$ cat src/rtl/sd_spi_pkg.sv
// sd_spi_pkg: shared definitions for the SPI responder.
//   sd_spi_state_e            - responder FSM state encoding
//   SD_SPI_IDLE_BYTE_DEFAULT  - byte shifted out when nothing is queued
package sd_spi_pkg;

  typedef enum logic [1:0] {
    ST_IDLE  = 2'd0,
    ST_LOAD  = 2'd1,
    ST_SHIFT = 2'd2
  } sd_spi_state_e;

  localparam logic [7:0] SD_SPI_IDLE_BYTE_DEFAULT = 8'hFF;

endpackage

$ cat src/rtl/spi_sync.sv
// spi_sync: multi-stage flip-flop synchroniser for one asynchronous bit.
// Ports:
//   clk  - destination clock
//   rst  - asynchronous active-high reset, forces every stage to 1
//   d    - asynchronous input
//   q    - synchronised output (SYNC_STAGES clk cycles of latency)
module spi_sync #(
  parameter int SYNC_STAGES = 2
) (
  input  logic clk,
  input  logic rst,
  input  logic d,
  output logic q
);

  logic [SYNC_STAGES-1:0] ff;

  always_ff @(posedge clk or posedge rst) begin
    if (rst) begin
      ff <= '1;
    end else begin
      ff[0] <= d;
      for (int i = 1; i < SYNC_STAGES; i++) begin
        ff[i] <= ff[i-1];
      end
    end
  end

  assign q = ff[SYNC_STAGES-1];

endmodule

$ cat src/rtl/sd_spi_responder.sv
// sd_spi_responder: SPI mode-3 target (responder) clocked entirely by CLK.
// The SPI pins are oversampled through synchronisers; SPI_CLK edges are
// found by comparing the synchronised value with its one-cycle-old copy.
// Ports:
//   CLK, Reset          - system clock, asynchronous active-high reset
//   SPI_CLK/MOSI/CS     - initiator pins (CS active low, SPI_CLK idles high)
//   SPI_MISO            - serial data back to the initiator, MSB first
//   TxData/TxLoad/TxReady - transmit holding register handshake
//   RxData/RxValid      - last received byte, one-CLK pulse on update
//   TxUnderrun          - one-CLK pulse: a byte started with nothing queued
//   Busy                - a transfer is in progress
//   dbg_state           - current FSM state (sd_spi_state_e encoding)
//
// Transmit handshake: TxLoad is a valid and TxReady is a ready. A byte is
// transferred on a rising CLK edge where TxLoad and TxReady are both 1;
// TxLoad while TxReady is 0 has no effect. TxReady is 1 exactly when the
// holding register is empty.
module sd_spi_responder
  import sd_spi_pkg::*;
#(
  parameter int         SYNC_STAGES = 2,
  parameter logic [7:0] IDLE_BYTE   = SD_SPI_IDLE_BYTE_DEFAULT
) (
  input  logic       CLK,
  input  logic       Reset,
  input  logic       SPI_CLK,
  input  logic       SPI_MOSI,
  input  logic       SPI_CS,
  output logic       SPI_MISO,
  input  logic [7:0] TxData,
  input  logic       TxLoad,
  output logic       TxReady,
  output logic [7:0] RxData,
  output logic       RxValid,
  output logic       TxUnderrun,
  output logic       Busy,
  output logic [1:0] dbg_state
);

  localparam int         SETTLE_CYCLES = SYNC_STAGES + 1;
  localparam logic [7:0] SETTLE_LAST   = 8'(SETTLE_CYCLES);

  // Synchronised pins and edge detection
  logic sclk_s, mosi_s, cs_s;
  logic sclk_d, cs_d;
  logic sclk_rise, sclk_fall, cs_fall;

  spi_sync #(.SYNC_STAGES(SYNC_STAGES)) u_sync_sclk (
    .clk(CLK), .rst(Reset), .d(SPI_CLK), .q(sclk_s)
  );
  spi_sync #(.SYNC_STAGES(SYNC_STAGES)) u_sync_mosi (
    .clk(CLK), .rst(Reset), .d(SPI_MOSI), .q(mosi_s)
  );
  spi_sync #(.SYNC_STAGES(SYNC_STAGES)) u_sync_cs (
    .clk(CLK), .rst(Reset), .d(SPI_CS), .q(cs_s)
  );

  always_ff @(posedge CLK or posedge Reset) begin
    if (Reset) begin
      sclk_d <= 1'b1;
      cs_d   <= 1'b1;
    end else begin
      sclk_d <= sclk_s;
      cs_d   <= cs_s;
    end
  end

  assign sclk_rise = sclk_s & ~sclk_d;
  assign sclk_fall = ~sclk_s & sclk_d;
  assign cs_fall   = ~cs_s & cs_d;

  // The synchronisers come out of reset holding 1 regardless of the pin, so
  // a CS that was already low during reset would look like a fresh fall once
  // the pipeline flushes. CS falls are only honoured after the pipeline has
  // flushed and CS has been seen high.
  logic [7:0] settle_q;
  logic       settled;
  logic       cs_armed_q;

  assign settled = (settle_q == SETTLE_LAST);

  always_ff @(posedge CLK or posedge Reset) begin
    if (Reset) begin
      settle_q   <= 8'd0;
      cs_armed_q <= 1'b0;
    end else begin
      if (!settled) settle_q <= settle_q + 8'd1;
      if (settled && cs_s) cs_armed_q <= 1'b1;
    end
  end

  // FSM
  sd_spi_state_e state_q, state_d;
  logic [2:0]    bit_cnt_q;
  logic          wrapped_q;     // 8 bits done; next SPI_CLK fall starts a new byte
  logic          do_clear, do_reload, do_shift, do_next_bit;

  always_ff @(posedge CLK or posedge Reset) begin
    if (Reset) state_q <= ST_IDLE;
    else       state_q <= state_d;
  end

  always_comb begin
    state_d     = state_q;
    do_clear    = 1'b0;
    do_reload   = 1'b0;
    do_shift    = 1'b0;
    do_next_bit = 1'b0;
    unique case (state_q)
      ST_IDLE: begin
        do_clear = 1'b1;
        if (cs_fall && cs_armed_q) state_d = ST_LOAD;
      end
      ST_LOAD: begin
        do_reload = 1'b1;
        state_d   = ST_SHIFT;
      end
      ST_SHIFT: begin
        if (cs_s) begin
          // CS released: abandon whatever byte is in flight
          do_clear = 1'b1;
          state_d  = ST_IDLE;
        end else if (sclk_rise) begin
          do_shift = 1'b1;
        end else if (sclk_fall) begin
          if (bit_cnt_q != 3'd0) do_next_bit = 1'b1;
          // With the counter at 0 the very first fall of a transfer only
          // confirms the bit 7 already placed by LOAD; a fall after a
          // completed byte starts the next one.
          else if (wrapped_q)    do_reload   = 1'b1;
        end
      end
      default: begin
        do_clear = 1'b1;
        state_d  = ST_IDLE;
      end
    endcase
  end

  // Choose the byte for a reload: holding register first, then a TxLoad
  // arriving in the same cycle (bypass), otherwise the idle filler.
  logic [7:0] reload_byte;
  logic       reload_from_hold, reload_bypass;

  logic [7:0] shreg_q;
  logic [7:0] hold_q;
  logic       hold_full_q;

  always_comb begin
    reload_byte      = IDLE_BYTE;
    reload_from_hold = 1'b0;
    reload_bypass    = 1'b0;
    if (hold_full_q) begin
      reload_byte      = hold_q;
      reload_from_hold = 1'b1;
    end else if (TxLoad) begin
      reload_byte   = TxData;
      reload_bypass = 1'b1;
    end
  end

  // Datapath
  always_ff @(posedge CLK or posedge Reset) begin
    if (Reset) begin
      SPI_MISO    <= 1'b1;
      bit_cnt_q   <= 3'd0;
      wrapped_q   <= 1'b0;
      shreg_q     <= 8'h00;
      RxData      <= 8'h00;
      RxValid     <= 1'b0;
      TxUnderrun  <= 1'b0;
    end else begin
      RxValid    <= 1'b0;
      TxUnderrun <= 1'b0;
      if (do_clear) begin
        SPI_MISO  <= 1'b1;
        bit_cnt_q <= 3'd0;
        wrapped_q <= 1'b0;
      end
      if (do_reload) begin
        shreg_q   <= reload_byte;
        SPI_MISO  <= reload_byte[7];
        wrapped_q <= 1'b0;
        if (!reload_from_hold && !reload_bypass) TxUnderrun <= 1'b1;
      end
      if (do_shift) begin
        // One register serves both directions: the bit leaving the top has
        // already been driven, the synchronised MOSI enters the bottom.
        shreg_q   <= {shreg_q[6:0], mosi_s};
        bit_cnt_q <= bit_cnt_q + 3'd1;
        if (bit_cnt_q == 3'd7) begin
          RxData    <= {shreg_q[6:0], mosi_s};
          RxValid   <= 1'b1;
          wrapped_q <= 1'b1;
        end
      end
      if (do_next_bit) SPI_MISO <= shreg_q[7];
    end
  end

  // Transmit holding register
  always_ff @(posedge CLK or posedge Reset) begin
    if (Reset) begin
      hold_q      <= 8'h00;
      hold_full_q <= 1'b0;
    end else if (do_reload && reload_from_hold) begin
      hold_full_q <= 1'b0;
    end else if (TxLoad && !hold_full_q && !(do_reload && reload_bypass)) begin
      hold_q      <= TxData;
      hold_full_q <= 1'b1;
    end
  end

  assign TxReady   = ~hold_full_q;
  assign Busy      = (state_q != ST_IDLE);
  assign dbg_state = state_q;

endmodule

$ cat config.mk
export PLATFORM = asap7
export DESIGN_NAME = sd_spi_responder
export DESIGN_NICKNAME = d
export VERILOG_FILES = /design/src/rtl/sd_spi_pkg.sv /design/src/rtl/spi_sync.sv /design/src/rtl/sd_spi_responder.sv
export SDC_FILE = /design/constraint.sdc
export NUM_CORES = 1
export LEC_CHECK = 0
export ABC_AREA = 1
export BUFFER_PORTS_ARGS = -buffer_cell BUFx2_ASAP7_75t_R
export CORE_MARGIN = 1.5
export CORE_UTILIZATION = 25
export CORNER = BC
export DETAILED_ROUTE_END_ITERATION = 12
export GPL_TIMING_DRIVEN = 0
export PLACE_DENSITY = 0.48
export SLEW_MARGIN = 15
export SYNTH_ARGS = -nofsm -noshare
export SYNTH_HDL_FRONTEND = slang
export SYNTH_SLANG_ARGS = --single-unit
$ cat constraint.sdc
# times in ps, capacitances in fF
create_clock -name CLK -period 430 [get_ports CLK]
set_input_delay 43 -clock CLK [delete_from_list [all_inputs] [get_ports CLK]]
set_output_delay 43 -clock CLK [all_outputs]
set_load 5 [all_outputs]
* After elaboration in Yosys (flattened, before gate mapping)
Index checks and enable logic that the tools add are counted.
** Word-level totals
- Register bits after elaboration :: 51
- Input port bits :: 14
- Word-level logic and storage cells :: 95
** Cells by class
- Eq/ne operators :: 6
- Reductions and logical operators :: 21
- Add/sub/neg operators :: 2
- Bitwise gates (word level) :: 8
- Mux-type cells :: 41
** Operators by type and width (count)
- $mux 8 :: 4
- $mux 1 :: 30
- $add 8x1->8 const B :: 1
- $eq 8x2->1 const B :: 1
- $reduce_bool 2->1 :: 4
- $logic_and 1x1->1 :: 7
- $mux 3 :: 2
- $pmux 2 s3 :: 1
- $reduce_and 2->1 :: 3
- $reduce_bool 3->1 :: 2
- $not 1->1 :: 5
- $logic_not 1->1 :: 4
- $mux 2 :: 2
- $pmux 1 s2 :: 2
- $add 3x1->3 const B :: 1
- $and 1x1->1 :: 3
- $eq 3x3->1 const B :: 1
- $eq 2x1->1 const B :: 1
- $eq 2x2->1 const B :: 1
- $logic_not 2->1 :: 1
- $ne 2x1->1 const B :: 1
- $ne 2x2->1 const B :: 1

* Depth between registers and ports, before layout
Gate-level depths: netlist of run 1.
- Word-level depth :: 11
- Gate-level depth with buffers :: 9
- Depth with buffers taken out :: 7

* Hierarchy
A second synthesis of run 1 with hierarchy kept.
** Unflattened totals
- Cells, all modules :: 263
- Area, all modules :: 39.658 um^2
** By module, submodules not included
- sd_spi_responder :: instances 1, area each 36.596 um^2, seq. area each 17.059 um^2, cells each 245
- spi_sync :: instances 3, area each 1.021 um^2, seq. area each 0.758 um^2, cells each 6

* Worst setup path after synthesis of run 1
OpenSTA, ideal clock, no wires.
- Path kind :: flip-flop to flip-flop
- Start point :: reg hold_full_q
- End point :: reg shreg_q[7]
- Stages on the path, launching flop included :: 8
- Arrival time :: 183.4 ps
- Path buffers :: 0
- Slack :: 231.6 ps
- Library setup time :: 15.0 ps
- Period minus slack after synthesis :: 198.4 ps
- Cells stage by stage :: DFFASRHQNx1 > NAND2x1 > INVx2 > AOI21x1 > NAND2x1 > NAND2x1 > OAI21x1 > NAND2x1
** Between the ends
- Word-level cells in the longest chain between the ends :: 3
** RTL lines
- start: declaration :: RTL line sd_spi_responder.sv:147 : logic hold_full_q;
- start signal: assignment :: RTL line sd_spi_responder.sv:205 : hold_full_q <= 1'b0;
- start signal: assignment :: RTL line sd_spi_responder.sv:207 : hold_full_q <= 1'b0;
- start signal: assignment :: RTL line sd_spi_responder.sv:210 : hold_full_q <= 1'b1;
- $mux 8 :: RTL line sd_spi_responder.sv:153 : if (hold_full_q) begin
- $mux 8 :: RTL line sd_spi_responder.sv:180 : if (do_reload) begin
- $mux 8 :: RTL line sd_spi_responder.sv:186 : if (do_shift) begin
- end signal: assignment :: RTL line sd_spi_responder.sv:181 : shreg_q <= reload_byte;
- end signal: assignment :: RTL line sd_spi_responder.sv:189 : shreg_q <= {shreg_q[6:0], mosi_s};
- end: declaration :: RTL line sd_spi_responder.sv:145 : logic [7:0] shreg_q;
Every way passes these cells. The select of a mux whose other input is x is not followed.
A chain may end at the register's enable or synchronous reset.

* Worst setup path after layout of run 1
- Start point :: reg u_sync_cs.ff[1]
- End point :: reg RxData[7]
** Between the ends
- Word-level cells in the longest chain between the ends :: 3
** RTL lines
- start: declaration :: RTL line spi_sync.sv:16 : logic [SYNC_STAGES-1:0] ff;
- start signal: indexed assignment :: RTL line spi_sync.sv:24 : ff[i] <= ff[i-1];
- $mux 1 :: RTL line sd_spi_responder.sv:119 : if (cs_s) begin
- $mux 1 :: RTL line sd_spi_responder.sv:109 : unique case (state_q)
- $reduce_and 2->1 (no source line)
- end signal: assignment :: RTL line sd_spi_responder.sv:192 : RxData <= {shreg_q[6:0], mosi_s};
- end: declaration :: RTL line sd_spi_responder.sv:33 : output logic [7:0] RxData,
Every way passes these cells.

==> results.sh, run 1 <==
export IMPL_m4_wirelength_um=36
export IMPL_cell_internal_pwr_uw=284
export IMPL_antenna_violating_nets_post_route=0
export IMPL_avgRoutedWirePerCell_um=1.55
export IMPL_setup_worst_path_start_class="flip-flop"
export IMPL_final_period_minus_worst_setup_slack_ps=211
export IMPL_final_instance_count_excl_fill=446
export IMPL_worst_slew_margin_rel_pct=74.0
export IMPL_p_seq_share_pct=41.8
export IMPL_leakagePower_uw=0.0231
export IMPL_clk_transition_reported_paths_ps=20
export IMPL_post_synth_top_area_fraction_pct=48.7
export IMPL_dp_cells=434
export IMPL_fin_nets=367
export IMPL_globalRoute_totalOverflow=0
export IMPL_post_synth_instance_area_sq_um=39.7
export IMPL_die_height_um=15.6
export IMPL_synth_area_per_cell_sq_um=0.152
export IMPL_power_share_clock_pct=25.0
export IMPL_cpLargestDelayFamily="simple AND/OR/NAND/NOR gates"
export IMPL_maximum_vdd_ir_drop_v=0.00212
export IMPL_coreArea_sq_um=156
export IMPL_rsz0062_at_grt="false"
export IMPL_worst_slew_pin_slew_ps=83.0
export IMPL_post_drt_via_cell_ratio=5.34
export IMPL_p_total_uw=458
export IMPL_largest_cells_by_area_after_synthesis="DFFASRHQNx1_ASAP7_75t_R (49%), NAND2x1_ASAP7_75t_R (8.1%), NAND3x1_ASAP7_75t_R (8.1%)"
export IMPL_drt_pass1_iterations=4
export IMPL_die_x_um=15.6
export IMPL_cpMaxStageDelayCell="DFFASRHQNx1_ASAP7_75t_R"
export IMPL_areaGrowthSynthToFinish_pct=22.3
export IMPL_outcome="complete, no violations"
export IMPL_h_tree_depth=2
export IMPL_synth_largest_area_cell="DFFASRHQNx1_ASAP7_75t_R"
export IMPL_hold_viol_final=0
export IMPL_drive_above_1_share_pct=21.8
export IMPL_synth_top_cells_by_count="DFFASRHQNx1_ASAP7_75t_R (51), INVx1_ASAP7_75t_R (49), NAND2x1_ASAP7_75t_R (37), NOR2x1_ASAP7_75t_R (23), NAND3x1_ASAP7_75t_R (20)"
export IMPL_m2_length_um=306
export IMPL_max_cap_viol_count=0
export IMPL_initial_core_util_pct=25.4
export IMPL_period_share_pct=49.2
export IMPL_numPortBuffers=28
export IMPL_crit_path_buffers_inverters=2
export IMPL_num_antenna_cells=0
export IMPL_library_cell_with_the_highest_instance_count_after_synthesis="DFFASRHQNx1_ASAP7_75t_R"
export IMPL_arrival_ps=244
export IMPL_number_of_global_route_vias_before_repair=2286
export IMPL_cts_tree="built"
export IMPL_drcViolationCount=0
export IMPL_power_per_cell_area_nw_per_um2=9430
export IMPL_synth_async_sr_flop_share_pct=100
export IMPL_dp_hpwl_um=513
export IMPL_crit_path_capture_type="flip-flop"
export IMPL_critical_path_class="reg -> reg"
export IMPL_critical_path_top_cell_by_count="NAND2x2_ASAP7_75t_R"
export IMPL_grt_max_degree=31
export IMPL_worst_skew_pair_late_latency_ps=44
export IMPL_largest_clock_skew_in_the_final_design_ps=3.43
export IMPL_final_max_slew_violation_count=0
export IMPL_ys_types=25
export IMPL_io_pins=29
export IMPL_post_synthesis_sequential_area_ratio_pct=48.7
export IMPL_num_vias=2382
export IMPL_floorplan_rows=46
export IMPL_max_clock_freq_ghz=4.73
export IMPL_max_stage_delay_ps=63
export IMPL_clock_sink_count=51
export IMPL_detail_route_iter0_violations=34
export IMPL_grt_pass1_wl_um=1140
export IMPL_final_routed_wirelength_um=693
export IMPL_comb_power_share_pct=33.3
export IMPL_clockRootBuffer="BUFx4_ASAP7_75t_R"
export IMPL_net_switching_power_uw=174
export IMPL_hold_class="in -> async"
export IMPL_cts_made_buffers=5
export IMPL_post_cts_resize_count=0
export IMPL_postSynthRegisterBits=51
export IMPL_final_setup_viol_count=0
export IMPL_crit_path_max_fanout=10
export IMPL_syn_instance_count=262
export IMPL_setup_total_negative_slack_ps=0
export IMPL_grt_util_all_layers_pct=3.61
export IMPL_synth_warnings=1
export IMPL_synth_ff_type="DFFASRHQNx1_ASAP7_75t_R"
export IMPL_finish_utilization_pct=31.1
export IMPL_swShare_pct=37.9
export IMPL_globalplace_congestion=0.496
export IMPL_clock_path_buffers=2
export IMPL_cp_data_required_time_ps=462
export IMPL_dieArea_sq_um=244
export IMPL_worstPathCellList="NAND2x2 > NOR2x2 > NAND2x2 > INVx3 > NAND2x2 > BUFx6f > OA21x2"
export IMPL_detailroute_wirelength_m3_um=324
==> routing by layer <==
layer  global-route usage, %  up-vias  share of wire, %
M7                         0        -                 0
M6                         0        0                 0
M5                      1.30        0               3.5
M4                     0.994       19               5.2
M3                      6.83       72                47
M2                      8.55     1352                44
M1                         -      939                 -
==> through the flow <==
step / setup WS [ps] / area [sq um] / hold WS (ps)
6_report: 219 / 48.6 / 4.88
5_1_grt: 210 / 48.6 / 3.34
4_1_cts: 217 / 48.6 / 3.95
3_5_place_dp: 220 / 47.3 / 31.5
3_3_place_gp: 185 / 46.6 / 31.0
2_1_floorplan: 232 / 41.9 / 30.8
==> layout by cell type (no fill, tap or decap), types with 2 or more instances in the layout <==
cell type | synthesis | layout
NAND2x2_ASAP7_75t_R | 3 | 3
NAND3x1_ASAP7_75t_R | 20 | 20
AOI21x1_ASAP7_75t_R | 13 | 13
OA21x2_ASAP7_75t_R | 6 | 6
BUFx6f_ASAP7_75t_R | 5 | 5
BUFx16f_ASAP7_75t_R | 0 | 2
BUFx4_ASAP7_75t_R | 0 | 5
INVx2_ASAP7_75t_R | 3 | 4
DFFASRHQNx1_ASAP7_75t_R | 51 | 51
NAND2x1_ASAP7_75t_R | 37 | 37
NOR3x1_ASAP7_75t_R | 3 | 3
INVx1_ASAP7_75t_R | 49 | 48
INVx3_ASAP7_75t_R | 1 | 2
AND2x2_ASAP7_75t_R | 4 | 4
AO21x1_ASAP7_75t_R | 3 | 3
TIEHIx1_ASAP7_75t_R | 1 | 51
BUFx2_ASAP7_75t_R | 2 | 34
XOR2x2_ASAP7_75t_R | 6 | 6
BUFx3_ASAP7_75t_R | 2 | 2
OAI21x1_ASAP7_75t_R | 16 | 16
NOR2x1_ASAP7_75t_R | 23 | 23
OAI22x1_ASAP7_75t_R | 9 | 9
==> cell type report <==
cell class / instances / area, sq um
repair buffers: 34 / 2.97
fillers: 765 / 108
inverters: 53 / 2.41
multi-input cells: 148 / 16.9
flip-flops and latches: 51 / 19.3
tie cells: 51 / 2.23
clock inverters: 1 / 0.0729
well taps: 92 / 2.68
clock buffers: 7 / 0.919
plain buffers: 9 / 1.05
==> final timing paths <==
kind | startpoint | slack [ps] | cells after the start | to
hold reg to reg | u_sync_sclk.ff[0] | 31 | 1 | u_sync_sclk.ff[1]
max in group asynchronous | Reset | 359 | 5 | shreg_q[4]
setup / recovery | u_sync_cs.ff[1] | 219 | 7 | RxData[7]
min in group CLK | SPI_CLK | 7 | 2 | u_sync_sclk.ff[0]
hold / removal | Reset | 5 | 3 | u_sync_sclk.ff[0]
setup reg to reg | u_sync_cs.ff[1] | 219 | 7 | RxData[7]
==> worst register-to-register path, stage by stage (launching register included) <==
cell and delay (ps):
DFFASRHQNx1_ASAP7_75t_R 63, NAND2x2_ASAP7_75t_R 17, NOR2x2_ASAP7_75t_R 14, NAND2x2_ASAP7_75t_R 30
INVx3_ASAP7_75t_R 12, NAND2x2_ASAP7_75t_R 22, BUFx6f_ASAP7_75t_R 25, OA21x2_ASAP7_75t_R 18
==> timing repair <==
| item | in CTS | in global routing |
|---|---|---|
| hold buffers | 4 | 0 |
| endpoints found under the hold margin | 4 | 0 |
| setup buffers | 0 | 0 |
==> logic make-up after synthesis <==
| logic type | synth area share (%) |
|---|---|
| and+or+nand+nor | 26.1 |
| buffers and inverters | 8.66 |
| DFF | 48.7 |
| AOI/OAI and AO/OA | 14.0 |
| xor gates and xnor gates | 2.42 |
| other | 0.110 |
==> flip-flops by register name, summed over array words and instances (netlist names) <==
signal          cells
TxUnderrun          1
u_sync_mosi.ff      2
RxData              8
RxValid             1
hold_full_q         1
cs_d                1
settle_q            8
u_sync_sclk.ff      2
bit_cnt_q           3
cs_armed_q          1
wrapped_q           1
hold_q              8
SPI_MISO            1
shreg_q             8
sclk_d              1
dbg_state           2
u_sync_cs.ff        2
==> power by group through the flow <==
stage	logic [uW]	registers (uW)	clock network (uW)
2_1_floorplan	130	196	0
3_3_place_gp	149	196	0
3_5_place_dp	153	196	0
4_1_cts	154	192	118
5_1_grt	162	193	123
6_report	152	191	114
(Power assumes the default switching activity.)
==> inputs of run 2 (changes only) <==
==> constraint.sdc (replaced) <==
# times in ps, capacitances in fF
create_clock -name CLK -period 220 [get_ports CLK]
set_input_delay 22 -clock CLK [delete_from_list [all_inputs] [get_ports CLK]]
set_output_delay 22 -clock CLK [all_outputs]
set_load 5 [all_outputs]
==> run 2 against run 1 <==
Clock power rose by 96%; combinational power increased by 100%; largest power group unchanged; die area stayed put; critical path type unchanged; sequential share of layout area decreased by 0.99 points.
==> results.sh, run 2 (same netlist as run 1, synthesis figures left out) <==
export IMPL_final_setup_viol_count=0
export IMPL_outcome="complete, no violations"
export IMPL_worst_slew_pin_slew_ps=80.6
export IMPL_hold_class="in -> reg"
export IMPL_die_x_um=15.6
export IMPL_final_period_minus_worst_setup_slack_ps=212
export IMPL_io_pins=29
export IMPL_power_per_cell_area_nw_per_um2=18100
export IMPL_grt_max_degree=31
export IMPL_period_share_pct=96.2
export IMPL_swShare_pct=37.9
export IMPL_arrival_ps=244
export IMPL_hold_viol_final=0
export IMPL_antenna_violating_nets_post_route=0
export IMPL_areaGrowthSynthToFinish_pct=25.4
export IMPL_fin_nets=384
export IMPL_dp_hpwl_um=513
export IMPL_globalRoute_totalOverflow=0
export IMPL_final_instance_count_excl_fill=463
export IMPL_initial_core_util_pct=25.4
export IMPL_multi_input_area_sq_um=16.9
export IMPL_p_total_uw=902
export IMPL_cell_internal_pwr_uw=561
export IMPL_place_worst_setup_slack_ps=9.94
export IMPL_critical_path_class="reg -> reg"
export IMPL_dieArea_sq_um=244
export IMPL_crit_path_capture_type="flip-flop"
export IMPL_layout_area_seq_sq_um=19.3
export IMPL_avgRoutedWirePerCell_um=1.51
export IMPL_worst_slew_margin_rel_pct=74.8
export IMPL_postCtsSetupBuffers=0
export IMPL_leakagePower_uw=0.0238
export IMPL_fillerInstances=771
export IMPL_dpl_instance_area_sq_um=47.3
export IMPL_crit_path_buffers_inverters=2
export IMPL_cpMaxStageDelayCell="DFFASRHQNx1_ASAP7_75t_R"
export IMPL_max_cap_viol_count=0
export IMPL_die_height_um=15.6
export IMPL_post_drt_via_cell_ratio=5.26
export IMPL_max_stage_delay_ps=63
export IMPL_worstPathCellList="NAND2x2 > NOR2x2 > NAND2x2 > INVx3 > NAND2x2 > BUFx6f > OA21x2"
export IMPL_cpLargestDelayFamily="simple AND/OR/NAND/NOR gates"
export IMPL_number_of_global_route_vias_before_repair=2379
export IMPL_num_antenna_cells=0
export IMPL_clk_transition_reported_paths_ps=21
export IMPL_clock_sink_count=51
export IMPL_grt_util_all_layers_pct=3.65
export IMPL_final_routed_wirelength_um=697
export IMPL_worst_skew_pair_late_latency_ps=44
export IMPL_p_seq_share_pct=41.4
export IMPL_drt_pass1_iterations=4
export IMPL_h_tree_depth=2
export IMPL_final_max_slew_violation_count=0
export IMPL_critical_path_top_cell_by_count="NAND2x2_ASAP7_75t_R"
export IMPL_layout_cells_most_common_list="DFFASRHQNx1_ASAP7_75t_R (51), TIEHIx1_ASAP7_75t_R (51), BUFx2_ASAP7_75t_R (51)"
export IMPL_dp_cells=434
export IMPL_drcViolationCount=0
export IMPL_drive_above_1_share_pct=25.3
export IMPL_max_clock_freq_ghz=4.73
export IMPL_net_switching_power_uw=342
export IMPL_grt_pass1_wl_um=1150
export IMPL_postLayoutSetupSlackWorst_ps=8.43
export IMPL_numPortBuffers=28
export IMPL_cts_made_buffers=5
export IMPL_largest_clock_skew_in_the_final_design_ps=3.31
export IMPL_detail_route_iter0_violations=31
export IMPL_cts_tree="built"
export IMPL_floorplan_rows=46
export IMPL_cp_data_required_time_ps=252
export IMPL_maximum_vdd_ir_drop_v=0.00400
export IMPL_comb_power_share_pct=33.7
export IMPL_num_vias=2434
export IMPL_crit_path_max_fanout=10
export IMPL_clock_path_buffers=2
export IMPL_setup_worst_path_start_class="flip-flop"
export IMPL_globalplace_congestion=0.496
export IMPL_coreArea_sq_um=156
export IMPL_clockRootBuffer="BUFx4_ASAP7_75t_R"
export IMPL_design_area_sq_um=49.8
export IMPL_power_share_clock_pct=24.9
export IMPL_rsz0062_at_grt="false"
[run 2: cell count changes in the layout (fill, tap and decap cells not counted), sizes merged]
cell and delta:
BUF +17
[run 2: power by group through the flow]
stage / Combinational, uW / Sequential, uW / Clock (uW)
2_1_floorplan: 255 / 382 / 0
3_5_place_dp: 298 / 383 / 0
5_1_grt: 324 / 377 / 240
6_report: 304 / 374 / 224
3_3_place_gp: 292 / 384 / 0
4_1_cts: 308 / 374 / 230
[run 2: final timing paths]
kind,startpoint,end,slack (ps),cells after the start
min in group asynchronous,Reset,u_sync_sclk.ff[0],8,5
worst min-delay path,TxLoad,hold_full_q,4,4
worst max-delay path,u_sync_cs.ff[1],RxData[7],8,7
worst min register to register,u_sync_mosi.ff[0],u_sync_mosi.ff[1],31,1
worst max register to register,u_sync_cs.ff[1],RxData[7],8,7
max in group asynchronous,Reset,shreg_q[4],159,6
[run 2: per-stage QoR]
stage | setup TNS [ps] | util (%) | hold slack (ps)
floorplan | 0 | - | 12.0
global placement | -19.1 | 29.8 | 23.2
detailed placement | 0 | 30.3 | 23.2
CTS | 0 | 31.9 | 3.02
global route | 0 | 31.9 | 3.60
finish | 0 | 31.9 | 4.24
[run 2: layout make-up]
cell class                 instances  area share [%]
clock buffer                       7            1.84
timing repair buffer              51            8.46
tap                               92            5.38
buffer                             9            2.11
multi-input combinational        148            33.9
tie                               51            4.48
inverter                          53            4.83
sequential                        51            38.8
clock inverter                     1           0.146
[run 2: timing repair]
item,in CTS,in global routing
hold buffers,21,0
hold endpoints to repair,42,0
gates resized for setup,0,0
[run 2: metal layers]
layer | wire, um | global-route usage, %
M7 | 0 | 0
M6 | 0 | 0
M5 | 21 | 1.18
M4 | 36 | 1.03
M3 | 335 | 7.06
M2 | 303 | 8.54
[run 2: tightest hold or removal path, delay by kind of cell]
family          cells  cell delay [ps]
compound gates      1                7
buf+inv             3               32
==> inputs of run 3 (changes only) <==
--- a/config.mk
+++ b/config.mk
@@ -12,7 +12,7 @@
 export CORNER = BC
 export DETAILED_ROUTE_END_ITERATION = 12
 export GPL_TIMING_DRIVEN = 0
-export PLACE_DENSITY = 0.48
+export PLACE_DENSITY_LB_ADDON = 0.2
 export SLEW_MARGIN = 15
 export SYNTH_ARGS = -nofsm -noshare
 export SYNTH_HDL_FRONTEND = slang
==> run 3 against run 2 <==
Flip-flop and latch count unchanged; clock power down 22%; core utilization down 0.23 points; first-iteration DRC count up 90%; critical endpoint unchanged.
==> results.sh, run 3 (same netlist as run 1, synthesis figures left out) <==
export IMPL_power_share_clock_pct=20.6
export IMPL_max_cap_viol_count=0
export IMPL_cell_internal_pwr_uw=513
export IMPL_largest_clock_skew_in_the_final_design_ps=2.72
export IMPL_dp_hpwl_um=522
export IMPL_worst_r2r_path_depth=8
export IMPL_crit_path_capture_type="flip-flop"
export IMPL_worstHoldPathCells=4
export IMPL_grt_util_all_layers_pct=3.61
export IMPL_m2_usage_in_global_routing_pct=8.07
export IMPL_fin_nets=384
export IMPL_setup_total_negative_slack_ps=0
export IMPL_initial_core_util_pct=25.4
export IMPL_worstPathCellList="BUFx6f > NAND2x2 > NOR2x2 > NAND2x2 > INVx3 > NAND2x2 > BUFx6f > OA21x2"
export IMPL_final_routed_wirelength_um=686
export IMPL_p_total_uw=852
export IMPL_max_stage_delay_ps=45
export IMPL_drive_above_1_share_pct=25.1
export IMPL_worst_slew_margin_rel_pct=75.8
export IMPL_floorplan_rows=46
export IMPL_cp_num_cells=8
export IMPL_clock_path_buffers=2
export IMPL_crit_path_buffers_inverters=3
export IMPL_swShare_pct=39.8
export IMPL_max_clock_freq_ghz=4.89
export IMPL_dpl_instance_area_sq_um=47.2
export IMPL_leakagePower_uw=0.0235
export IMPL_rsz0062_at_grt="false"
export IMPL_die_x_um=15.6
export IMPL_most_utilized_layer_in_the_global_route_result="M2"
export IMPL_cts_made_buffers=5
export IMPL_globalRoute_totalOverflow=0
export IMPL_hold_class="in -> reg"
export IMPL_outcome="complete, no violations"
export IMPL_areaGrowthSynthToFinish_pct=24.5
export IMPL_globalplace_congestion=0.498
export IMPL_io_pins=29
export IMPL_clk_transition_reported_paths_ps=21
export IMPL_crit_path_max_fanout=10
export IMPL_grt_pass1_wl_um=1140
export IMPL_drcViolationCount=0
export IMPL_final_max_slew_violation_count=0
export IMPL_design_area_sq_um=49.5
export IMPL_final_setup_viol_count=0
export IMPL_worst_skew_pair_late_latency_ps=44
export IMPL_post_drt_via_cell_ratio=5.19
export IMPL_maximum_vdd_ir_drop_v=0.00383
export IMPL_net_switching_power_uw=339
export IMPL_clock_sink_count=51
export IMPL_number_of_global_route_vias_before_repair=2404
export IMPL_post_cts_resize_count=0
export IMPL_antenna_violating_nets_post_route=0
export IMPL_arrival_ps=237
export IMPL_comb_power_share_pct=35.6
export IMPL_critical_path_top_cell_by_count="NAND2x2_ASAP7_75t_R"
export IMPL_period_share_pct=93.0
export IMPL_clockRootBuffer="BUFx4_ASAP7_75t_R"
export IMPL_avgRoutedWirePerCell_um=1.48
export IMPL_cp_data_required_time_ps=253
export IMPL_cpLargestDelayFamily="simple AND/OR/NAND/NOR gates"
export IMPL_h_tree_depth=2
export IMPL_die_height_um=15.6
export IMPL_coreArea_sq_um=156
export IMPL_num_vias=2400
export IMPL_drt_pass1_iterations=3
export IMPL_num_antenna_cells=0
export IMPL_grt_max_degree=20
export IMPL_power_per_cell_area_nw_per_um2=17200
export IMPL_detail_route_iter0_violations=59
export IMPL_hold_viol_final=0
export IMPL_p_seq_share_pct=43.8
export IMPL_final_period_minus_worst_setup_slack_ps=205
export IMPL_cpMaxStageDelayCell="DFFASRHQNx1_ASAP7_75t_R"
export IMPL_globalRoutem3Util_pct=7.23
export IMPL_layout_cells_most_common_list="DFFASRHQNx1_ASAP7_75t_R (51), TIEHIx1_ASAP7_75t_R (51), BUFx2_ASAP7_75t_R (50)"
export IMPL_setup_worst_path_start_class="flip-flop"
export IMPL_gr_usage_m4_pct=0.994
export IMPL_critical_path_class="reg -> reg"
export IMPL_cts_tree="built"
export IMPL_dieArea_sq_um=244
export IMPL_setup_slack_reg_to_reg_ps=15
export IMPL_worst_slew_pin_slew_ps=77.5
export IMPL_numPortBuffers=28
-- run 3: changes by cell type in the layout (fill, tap and decap cells not counted) --
cell,previous run,this run
INVx4_ASAP7_75t_R,0,1
BUFx8_ASAP7_75t_R,1,0
BUFx6f_ASAP7_75t_R,5,6
BUFx16f_ASAP7_75t_R,2,0
BUFx12_ASAP7_75t_R,1,0
BUFx2_ASAP7_75t_R,51,50
BUFx12f_ASAP7_75t_R,0,2
-- run 3: metrics by stage --
step                      hold slack, ps  setup WS, ps  std cells  util [%]
after floorplan                     12.0          21.6        312         -
after global placement              23.1         -3.67        432      29.8
after detailed placement            23.2          9.39        434      30.2
after CTS                           2.79          6.47        461      31.6
after global routing                2.97          7.54        462      31.6
final                               4.64          15.4        462      31.6
-- run 3: power groups by stage --
stage | Sequential [uW] | Clock, uW | Combinational, uW
2_1_floorplan | 382 | 0 | 255
3_3_place_gp | 384 | 0 | 291
3_5_place_dp | 383 | 0 | 297
4_1_cts | 375 | 182 | 306
5_1_grt | 377 | 190 | 322
6_report | 373 | 175 | 303
-- run 3: final timing paths --
path | from | endpoint
setup / recovery | dbg_state[0] | RxData[7]
hold / removal | TxLoad | hold_full_q
setup reg to reg | dbg_state[0] | RxData[7]
hold reg to reg | u_sync_cs.ff[0] | u_sync_cs.ff[1]
max in group asynchronous | Reset | u_sync_cs.ff[0]
min in group asynchronous | Reset | hold_q[0]
-- run 3: what timing repair did --
item                                    4_1_cts  5_1_grt
endpoints found under the hold margin        26        0
setup buffers                                 0        1
endpoints found under the setup margin        0        4
hold buffers                                 20        0
-- run 3: worst reg2reg max path: stages, from the launching register on --
cell                     delay, ps
DFFASRHQNx1_ASAP7_75t_R         45
BUFx6f_ASAP7_75t_R              18
NAND2x2_ASAP7_75t_R             12
NOR2x2_ASAP7_75t_R              12
NAND2x2_ASAP7_75t_R             29
INVx3_ASAP7_75t_R               12
NAND2x2_ASAP7_75t_R             22
BUFx6f_ASAP7_75t_R              25
OA21x2_ASAP7_75t_R              18
-- run 3: area by class of cell --
type / count / area, sq um
fillers: 785 / 107
flip-flops and latches: 51 / 19.3
multi-input cells: 148 / 16.9
repair buffers: 51 / 4.17
well taps: 92 / 2.68
inverters: 53 / 2.41
tie cells: 51 / 2.23
plain buffers: 9 / 1.05
clock buffers: 5 / 0.510
clock inverters: 2 / 0.160
-- run 3: layer usage --
metal | routed length (um) | vias to the layer above
M1 | - | 972
M2 | 300 | 1364
M3 | 338 | 44
M4 | 25 | 20
M5 | 21 | 0
M6 | 0 | 0
M7 | 0 | -
